==> config.mk <==
export PLATFORM = asap7
export DESIGN_NAME = hazard_fwd_unit
export DESIGN_NICKNAME = d
export VERILOG_FILES = /design/src/rtl/hazard_fwd_unit.sv
export SDC_FILE = /design/constraint.sdc
export NUM_CORES = 1
export LEC_CHECK = 0
export BUFFER_PORTS_ARGS = -buffer_cell BUFx4_ASAP7_75t_R
export CAP_MARGIN = 20
export CORE_UTILIZATION = 45
export CORNER = BC
export CTS_CLUSTER_DIAMETER = 8
export DETAILED_ROUTE_END_ITERATION = 16
export HOLD_SLACK_MARGIN = 5.0
export PLACE_DENSITY = 0.66
export SLEW_MARGIN = 5
export SYNTH_ARGS = -nofsm -noshare
export SYNTH_HDL_FRONTEND = slang
export SYNTH_SLANG_ARGS = --single-unit
==> constraint.sdc <==
# times in ps, capacitances in fF
create_clock -name i_clk -period 800 [get_ports i_clk]
set_input_delay 200 -clock i_clk [delete_from_list [all_inputs] [get_ports i_clk]]
set_output_delay 200 -clock i_clk [all_outputs]
set_load 5 [all_outputs]
==> src/rtl/hazard_fwd_unit.sv <==
// EX-stage forwarding select, ID-stage stall generation and a pending-register
// scoreboard that tracks long-latency (MUL/DIV) ops in flight.
module hazard_fwd_unit #(
  parameter int unsigned NUM_SRC = 2,
  parameter int unsigned RA_W    = 5,
  parameter int unsigned MAX_OUT = 4,
  parameter int unsigned CNT_W   = 3
) (
  input  logic                    i_clk,
  input  logic                    i_rst_n,
  input  logic [NUM_SRC*RA_W-1:0] i_ex_rs,
  input  logic [RA_W-1:0]         i_ex_mem_rd,
  input  logic                    i_ex_mem_regwrite,
  input  logic [RA_W-1:0]         i_mem_wb_rd,
  input  logic                    i_mem_wb_regwrite,
  input  logic [NUM_SRC*RA_W-1:0] i_id_rs,
  input  logic [NUM_SRC-1:0]      i_id_rs_used,
  input  logic [RA_W-1:0]         i_id_rd,
  input  logic                    i_id_regwrite,
  input  logic                    i_id_is_long,
  input  logic [RA_W-1:0]         i_id_ex_rd,
  input  logic                    i_id_ex_is_load,
  input  logic                    i_issue_valid,
  input  logic [RA_W-1:0]         i_issue_rd,
  input  logic                    i_lc_wb_valid,
  input  logic [RA_W-1:0]         i_lc_wb_rd,
  output logic [2*NUM_SRC-1:0]    o_fwd_sel,
  output logic                    o_stall,
  output logic [CNT_W-1:0]        o_outstanding,
  output logic                    o_sb_err
);

  localparam int unsigned NumRegs = 1 << RA_W;

  logic [NumRegs-1:0] r_pending;
  logic [CNT_W-1:0]   r_outstanding;
  logic               r_sb_err;

  logic [NumRegs-1:0] w_pending_d;
  logic [CNT_W-1:0]   w_outstanding_d;
  logic               w_sb_err_d;
  logic [NUM_SRC-1:0] w_src_stall;
  logic               w_full;
  logic               w_clr;
  logic               w_dup;
  logic               w_drop_full;
  logic               w_issue;
  logic               w_waw;

  assign w_full = (r_outstanding == CNT_W'(MAX_OUT));

  for (genvar g = 0; g < NUM_SRC; g++) begin : g_src
    logic [RA_W-1:0] w_ex_rs;
    logic [RA_W-1:0] w_id_rs;
    logic [1:0]      w_sel;
    logic            w_load_use;
    logic            w_raw;

    assign w_ex_rs = i_ex_rs[g*RA_W +: RA_W];
    assign w_id_rs = i_id_rs[g*RA_W +: RA_W];

    always_comb begin
      w_sel = 2'b00;
      if (w_ex_rs != '0) begin
        if (i_ex_mem_regwrite && (i_ex_mem_rd == w_ex_rs)) begin
          w_sel = 2'b10;
        end else if (i_mem_wb_regwrite && (i_mem_wb_rd == w_ex_rs)) begin
          w_sel = 2'b01;
        end else if (i_lc_wb_valid && (i_lc_wb_rd == w_ex_rs)) begin
          w_sel = 2'b11;
        end
      end
    end

    assign o_fwd_sel[2*g +: 2] = w_sel;

    assign w_load_use = i_id_ex_is_load && (i_id_ex_rd == w_id_rs);
    // A result landing on the long-op bus this cycle is forwarded, so no RAW stall.
    assign w_raw = r_pending[w_id_rs] && !(i_lc_wb_valid && (i_lc_wb_rd == w_id_rs));
    assign w_src_stall[g] = i_id_rs_used[g] && (w_id_rs != '0) && (w_load_use || w_raw);
  end

  assign w_waw   = i_id_regwrite && (i_id_rd != '0) && r_pending[i_id_rd];
  assign o_stall = (|w_src_stall) || w_waw || (i_id_is_long && w_full);

  always_comb begin
    w_clr = i_lc_wb_valid && r_pending[i_lc_wb_rd];
    // Reissuing a register that retires in the same cycle is legal.
    w_dup = r_pending[i_issue_rd] && !(w_clr && (i_lc_wb_rd == i_issue_rd));
    w_drop_full = w_full && !w_clr;
    w_issue = i_issue_valid && (i_issue_rd != '0) && !w_drop_full && !w_dup;

    w_pending_d = r_pending;
    if (w_clr) w_pending_d[i_lc_wb_rd] = 1'b0;
    if (w_issue) w_pending_d[i_issue_rd] = 1'b1;

    w_outstanding_d = r_outstanding;
    if (w_issue && !w_clr && !w_full) begin
      w_outstanding_d = r_outstanding + CNT_W'(1);
    end else if (!w_issue && w_clr && (r_outstanding != '0)) begin
      w_outstanding_d = r_outstanding - CNT_W'(1);
    end

    w_sb_err_d = r_sb_err
               || (i_lc_wb_valid && !r_pending[i_lc_wb_rd])
               || (i_issue_valid && (w_drop_full || w_dup));
  end

  always_ff @(posedge i_clk) begin
    if (!i_rst_n) begin
      r_pending     <= '0;
      r_outstanding <= '0;
      r_sb_err      <= 1'b0;
    end else begin
      r_pending     <= w_pending_d;
      r_outstanding <= w_outstanding_d;
      r_sb_err      <= w_sb_err_d;
    end
  end

  assign o_outstanding = r_outstanding;
  assign o_sb_err      = r_sb_err;

endmodule

Word-level counts from Yosys, hierarchy flattened
Cells that the tools add are included.
W data, S select, Z words.
{"block": "totals", "reg_bits": 36, "word_cells": 112}
{"block": "op_classes", "n_mux": 26, "order_cmp": 7, "n_addsub": 2, "reduce_logical": 59, "eq_ne": 12, "bitwise": 3}
{"operator": "$mux W32", "count": 2}
{"operator": "$eq A5 B5 Y1", "count": 11}
{"operator": "$logic_and A1 B1 Y1", "count": 34}
{"operator": "$and A32 B32 Y32", "count": 1}
{"operator": "$not A32 Y32", "count": 1}
{"operator": "$or A32 B32 Y32", "count": 1}
{"operator": "$lt A5 B6 Y1 const B", "count": 5}
{"operator": "$reduce_bool A5 Y1", "count": 6}
{"operator": "$bmux W1 S5", "count": 5}
{"operator": "$mux W2", "count": 8}
{"operator": "$demux W1 S5", "count": 2}
{"operator": "$ge A5 B1 Y1 const B", "count": 2}
{"operator": "$logic_not A1 Y1", "count": 9}
{"operator": "$logic_or A1 B1 Y1", "count": 7}
{"operator": "$mux W1", "count": 7}
{"operator": "$mux W3", "count": 2}
{"operator": "$add A3 B1 Y3 const B", "count": 1}
{"operator": "$eq A3 B3 Y1 const B", "count": 1}
{"operator": "$reduce_bool A3 Y1", "count": 1}
{"operator": "$sub A3 B1 Y3 const B", "count": 1}
{"operator": "$reduce_bool A2 Y1", "count": 1}
{"operator": "$reduce_or A2 Y1", "count": 1}

Depth between registers and ports, before layout
Gate-level depths: netlist of run 1.
{"block": "depth", "ltp_word": 13, "depth_mapped": 11, "mapped_depth_nobuf": 8}

Least setup slack after synthesis of run 1
Ideal clock, no wire load.
{"block": "synth_path", "path_type": "input to output", "start": "input i_id_rs[5]", "end": "output o_stall", "cell_stages": 9, "path_slack_ps": 184.4, "t_arrival_ps": 415.6, "required_time_ps": 600.0, "cell_sequence": "BUFx2 -> BUFx2 -> BUFx2 -> OA211x2 -> OA211x2 -> OR4x1 -> AND3x1 -> OA211x2 -> OR4x1"}
{"block": "synth_via", "elab_chain_cells": 9}
{"element": "from (decl)", "line_no": "16", "text": "input logic [NUM_SRC*RA_W-1:0] i_id_rs,"}
{"element": "branches (longest 5 deep; another with $bmux W1 S5)"}
{"element": "$logic_and A1 B1 Y1 *", "line_no": "80", "text": "assign w_src_stall[g] = i_id_rs_used[g] && (w_id_rs != '0) && (w_load_use || w_raw);"}
{"element": "$reduce_or A2 Y1 *", "line_no": "84", "text": "assign o_stall = (|w_src_stall) || w_waw || (i_id_is_long && w_full);"}
{"element": "$logic_or A1 B1 Y1 * (2 in a row)", "line_no": "84"}
{"element": "to (decl)", "line_no": "28", "text": "output logic o_stall,"}
Mark *: on every way between the ends. The select of a mux whose other input is x is not followed.

Worst setup path after layout of run 1
Ends and elaborated chain as after synthesis.

==> metrics.md, run 1 <==
| Metric | Value |
|---|---|
| Status | complete, no violations |
| Worst Max-Slew Pin Slew | between 200 and 250 ps |
| Hold Crit Start | o_sb_err |
| Post-route DRC | 0 |
| CTS H-tree lvls | 2 |
| Area Growth Syn to Fin | 8.867% |
| Clk Latency, worst-skew pair | about 42 ps |
| Util after Layout | between 40% and 50% |
| Max-Cap Viols | 0 |
| Mapped Avg Cell Area | approximately 0.11 um2 |
| First-pass GRT wire length | 2812 um |
| DR vias | slightly above 6000 |
| HPWL after DPL | ~1400 um |
| Final wirelength | around 1900 um |
| Synth top area cells | DFFHQNx1 (15%), OA211x2 (13%), NAND2x1 (9.5%), OA21x2 (9.3%), XNOR2x2 (7.3%) |
| Largest net degree at the start of global routing | 43 |
| M2 wire length | between 700 and 800 um |
| Synth unique cells | 30 |
| Setup crit start kind | primary input |
| Crit Path Max Fanout | 24 |
| Syn_nets | roughly 710 |
| Min cycle time layout | around 630 ps |
| Fin. Hold Viols | 0 |
| Post-CTS Setup Bufs | 0 |
| Period Utilization, post-route | about 79% |
| Post-DR vias/cell | just under 8 |
| Core region area | 154.9 um2 |
| Synthesized flop and latch total | 36 |
| Synth Warn # | 1 |
| Routed Antenna Nets | 0 |
| RePlAce Congestion | 0.6006 |
| Post-synth top area share | between 10% and 20% |
| Num ports | 70 |
| CTS hold repair buffers | 0 |
| Worst Hold Margin | between 40 and 50 ps |
| Clk_skew | between 2 and 2.5 ps |
| Crit path required time | roughly 600 ps |
| Num Clock Sinks | 36 |
| PostCTS Resize Cnt | 0 |
| Worst Setup End Kind | primary output |
| Max VDD drop | roughly 1.2 mV |
| M3 wire length | about 920 um |
| Most frequent cell after synthesis | OA211x2 |
| Crit Path Category | primary input to primary output |
| WHS Endpoint | o_sb_err |
| Power density over cell area | ~2900 nW/um2 |
| Pwr Total | roughly 0.22 mW |
| Syn Std Cell Area | approximately 71 um2 |
| Clk slew on worst S/H paths | between 15 and 20 ps |
| Detailed Route Iter0 Violations | between 200 and 250 |
| Yosys top cell by area | DFFHQNx1 |
| Post-synth top cells | OA211x2 (80), NAND2x1 (77), INVx1 (74) |
| M4 WL post-DR | around 150 um |
| Synth Flop Type | DFFHQNx1 |
| Vias in the first global route | ~5400 |
| Sequential area share after synthesis | 14.88% |
| CTS Root Cell | BUFx4 |
| Nets | between 700 and 800 |
| Cell Rows | 46 |
| Async set or reset register ratio after synthesis | 0% |
| Worst hold-check path type | register to register |
| Die Y | approximately 15 um |
| Clock Tree Buf Depth | 2 |
| Chip Width | roughly 15 um |
| Setup TNS | 0 ps |
| RSZ-0062 raised after global routing | no |
| DR pass1 iterations | 4 |
| R2r setup slk | between 400 and 500 ps |
| Reg-to-reg endpoint | r_pending[10] |
| Final setup viols | 0 |
| Diode count | 0 |
| GRT Resource Usage Total | about a tenth |
| Reg2Reg Launch Point | r_pending[27] |
| Total congestion overflow | 0 |
| Fraction of layout cells with a size suffix above 1 | 43.35% |
| Worst R2R Path Depth | 8 |
| Rel. slew slack | between 20% and 30% |
| Cts bufs inserted | 5 |
| Port bufs | about 70 |
| Lkg Pwr | about 56 nW |
| Cell count after synthesis | 650 |
| Hold path depth | 2 |
| Die area | 210.8 um2 |
| Max frequency | 1585 MHz |
| CP arrival | around 430 ps |
| Wirelength per Cell | between 2 and 2.5 um |
| CTS tree | done |
| Final Slew Violations | 0 |
| Initial Util | a little under half |
-- report_power, final --
group          leakage [nW]  internal (mW)  total, mW  switching, mW
combinational          48.7         0.0471     0.0903         0.0431
clock                 0.924         0.0347     0.0585         0.0237
sequential             5.92         0.0696     0.0722        0.00253
total                  55.6          0.151      0.221         0.0694
-- logic make-up (layout without fill, tap and decap cells) --
family	Yosys count	count (layout)	share of synthesized area [%]
AND/OR/NAND/NOR	222	222	29.16
AO/OA/AOI/OAI	208	208	33.07
buffers and inverters	132	151	11.06
XOR/XNOR	52	52	11.82
flip-flops	36	36	14.88
-- cell usage in the layout, fill, tap and decap left out --
master,n
OA211x2,80
NAND2x1,77
AND3x1,55
AND5x1,1
BUFx4,74
OR4x1,13
AO22x1,2
AOI22x1,2
AO32x1,3
XNOR2x2,32
OA222x2,1
OR5x1,6
OR3x1,17
OAI21x1,4
INVx1,74
BUFx12,2
NOR3x1,6
BUFx4f,1
OA21x2,64
AOI21x1,27
AND2x2,13
OA31x2,2
NOR2x1,12
AO31x2,1
AND4x1,22
AO21x1,20
DFFHQNx1,36
XOR2x2,20
AOI211x1,2
-- stage by stage --
stage	cell area, um2	setup slack [ps]	std cells
after floorplan	70.54	184.4	650
after global placement	75.70	175.8	753
after detailed placement	75.70	174.5	753
after CTS	76.79	172.4	761
after global routing	76.79	163.3	761
final	76.79	168.9	761
-- critical path, cell delays in order --
cell and delay (ps):
BUFx4 26, INVx1 17, OA211x2 31, OR3x1 19, OA211x2 25, OR4x1 26, AND3x1 13, OA211x2 22
OR4x1 23, BUFx4 22
-- per-layer routing --
metal	global-route usage, %	part of all wire (%)	up-vias
M1	-	-	2328
M2	24.81	39	3289
M3	22.06	49	374
M4	1.465	8.0	51
M5	2.349	3.3	0
M6	0	0	0
M7	0	0	-
-- how the worst max path moves through the flow --
stage / start / endpoint / slack (ps) / cells past startpoint
after floorplan: i_id_rs[5] / o_stall / 184 / 9
after global placement: i_id_rs[1] / o_stall / 176 / 10
after detailed placement: i_id_rs[1] / o_stall / 175 / 10
after CTS: i_id_rs[5] / o_stall / 172 / 10
after global routing: i_id_rs[5] / o_stall / 163 / 10
final: i_id_rs[5] / o_stall / 169 / 10
-- layout make-up --
class / instances / area, um2
clock buffers: 8 / 1.094
inverters: 74 / 3.237
fillers: 853 / 78.13
multi-input cells: 482 / 52.24
well taps: 92 / 2.683
flip-flops and latches: 36 / 10.50
repair buffers: 69 / 7.042
-- flip-flops by register name, summed over array words and instances, names as in the netlist --
| signal | flops |
|---|---|
| o_outstanding | 3 |
| r_pending | 32 |
| o_sb_err | 1 |
(Power assumes the default switching activity.)
==> run 2: changes to the inputs <==
Settings changed: PLACE_DENSITY 0.66 to 0.69.
Clock period 800 ps to 540 ps, I/O delays scaled along.
==> run 2 against run 1 <==
Worst hold slack improved by 0.15 ps; via count rose by 0.36%; global-route usage fell by 0.075 points; register-to-register slack got worse by 200 ps; clock power rose by 20%; critical path type unchanged; critical endpoint unchanged; largest power group unchanged; highest routed layer unchanged.
==> metrics.md, run 2 (synthesized netlist as in run 1, its figures left out) <==
| Metric | Value |
|---|---|
| Status | complete, no violations |
| CTS hold repair buffers | 0 |
| Post-DR vias/cell | between 7 and 8 |
| Top reg by flops | r_pending |
| Reg2Reg Launch Point | r_pending[27] |
| RePlAce Congestion | slightly below 0.6 |
| Setup TNS | 0 ps |
| Clock Tree Buf Depth | 2 |
| Total congestion overflow | 0 |
| Clk slew on worst S/H paths | approximately 16 ps |
| Initial Util | between 40% and 50% |
| Diode count | 0 |
| Final Slew Violations | 0 |
| Final wirelength | between 1500 and 2000 um |
| CTS tree | done |
| Worst Hold Margin | about 50 ps |
| Chip Width | approximately 15 um |
| Post-route DRC | 0 |
| CP cell instances | BUFx4, INVx1, OA211x2, OR3x1, OA211x2, OR4x1, AND3x1, OA211x2, OR4x1, BUFx4 |
| Die area | 210.8 um2 |
| First-pass GRT wire length | approximately 2800 um |
| Core region area | around 150 um2 |
| Crit path largest cell delay | 29 ps |
| Vias in the first global route | ~5400 |
| CP arrival | roughly 360 ps |
| Routed Antenna Nets | 0 |
| Hold Crit Start | o_sb_err |
| Cts bufs inserted | 5 |
| HPWL after DPL | roughly 1400 um |
| Die Y | between 10 and 15 um |
| Final setup viols | 0 |
| Fin. Hold Viols | 0 |
| Worst hold-check path type | register to register |
| Clk_skew | ~2.3 ps |
| Worst Max-Slew Pin Slew | between 90 and 100 ps |
| Port bufs | a little under 70 |
| DR pass1 iterations | 4 |
| Crit Path Max Fanout | 21 |
| Worst Setup End Kind | primary output |
| Num ports | 70 |
| Max frequency | approximately 2000 MHz |
| Wirelength per Cell | 2.449 um |
| Commonest non-fill, non-tap cell in the layout | OA211x2 |
| Crit path required time | between 400 and 500 ps |
| Max-Cap Viols | 0 |
| Lkg Pwr | around 55 nW |
| DR vias | approximately 6100 |
| Clk Latency, worst-skew pair | 42 ps |
| PostCTS Resize Cnt | 0 |
| Most used cell, CP | OA211x2 |
| Fraction of layout cells with a size suffix above 1 | a little over two fifths |
| Largest net degree at the start of global routing | between 40 and 50 |
| Post-CTS Setup Bufs | 0 |
| Min cycle time layout | 499.1 ps |
| CTS Root Cell | BUFx4 |
| Area Growth Syn to Fin | 8.723% |
| Power density over cell area | 4064 nW/um2 |
| GRT Resource Usage Total | a little over a tenth |
| Most frequent cells in the layout | OA211x2 (80), NAND2x1 (77), INVx1 (74), BUFx4 (74), OA21x2 (64) |
| Nets | between 700 and 800 |
| Flip-flop count of the largest register, all copies and words added | 32 |
| Setup crit start kind | primary input |
| CTS H-tree lvls | 2 |
| Slowest CP cell | OA211x2 |
| Num Clock Sinks | 36 |
| Cell Rows | between 40 and 50 |
| Detailed Route Iter0 Violations | 190 |
| Max VDD drop | 1.278 mV |
| Rel. slew slack | 71.68% |
| RSZ-0062 raised after global routing | no |
| Worst setup path startpoint | i_id_rs[1] |
| Crit Path Category | primary input to primary output |
| Period Utilization, post-route | between 90 and 100% |
==> run 2: per-stage QoR <==
step	cell area (um2)	instances	power (mW)	utilization [%]	worst slack [ps]
finish	76.69	762	0.3117	49.50	40.88
global route	76.69	762	0.3200	49.50	35.87
CTS	76.69	762	0.3117	49.50	44.41
detailed placement	75.87	755	0.2440	48.97	44.85
global placement	75.87	755	0.2429	48.97	45.78
floorplan	70.54	650	0.2173	-	54.45
==> run 2: where the power goes <==
group	total (mW)	internal (mW)	switching [mW]
registers	0.107	0.103	0.00377
logic	0.134	0.0703	0.0640
clock network	0.0703	0.0370	0.0333
==> run 2: per-layer routing <==
layer / routed length [um] / GRT usage [%] / up-vias / part of all wire [%]
M1: - / - / 2331 / -
M2: 691 / 24.52 / 3233 / 37
M3: 921 / 21.54 / 438 / 49
M4: 185 / 1.634 / 62 / 9.9
M5: 67 / 2.780 / 0 / 3.6
M6: 0 / 0 / 0 / 0
M7: 0 / 0 / - / 0
==> run 2: final timing paths <==
kind	end	slack (ps)	cells after the start
hold reg to reg	o_sb_err	50	2
setup reg to reg	r_pending[23]	233	9
setup / recovery	o_stall	41	10
hold / removal	o_sb_err	50	2
==> run 2: critical path: cells and delay by family <==
family                 cells  cell delay, ps
buffers and inverters      3              65
AO/OA/AOI/OAI              3              75
AND/OR/NAND/NOR            4              83
==> run 2: cell type report <==
| cell class | instances | area, um2 |
|---|---|---|
| Clock buffer | 7 | 0.8165 |
| Inverter | 74 | 3.237 |
| Sequential cell | 36 | 10.50 |
| Tap cell | 92 | 2.683 |
| Timing Repair Buffer | 71 | 7.217 |
| Multi-Input combinational cell | 482 | 52.24 |
| Fill cell | 845 | 78.24 |
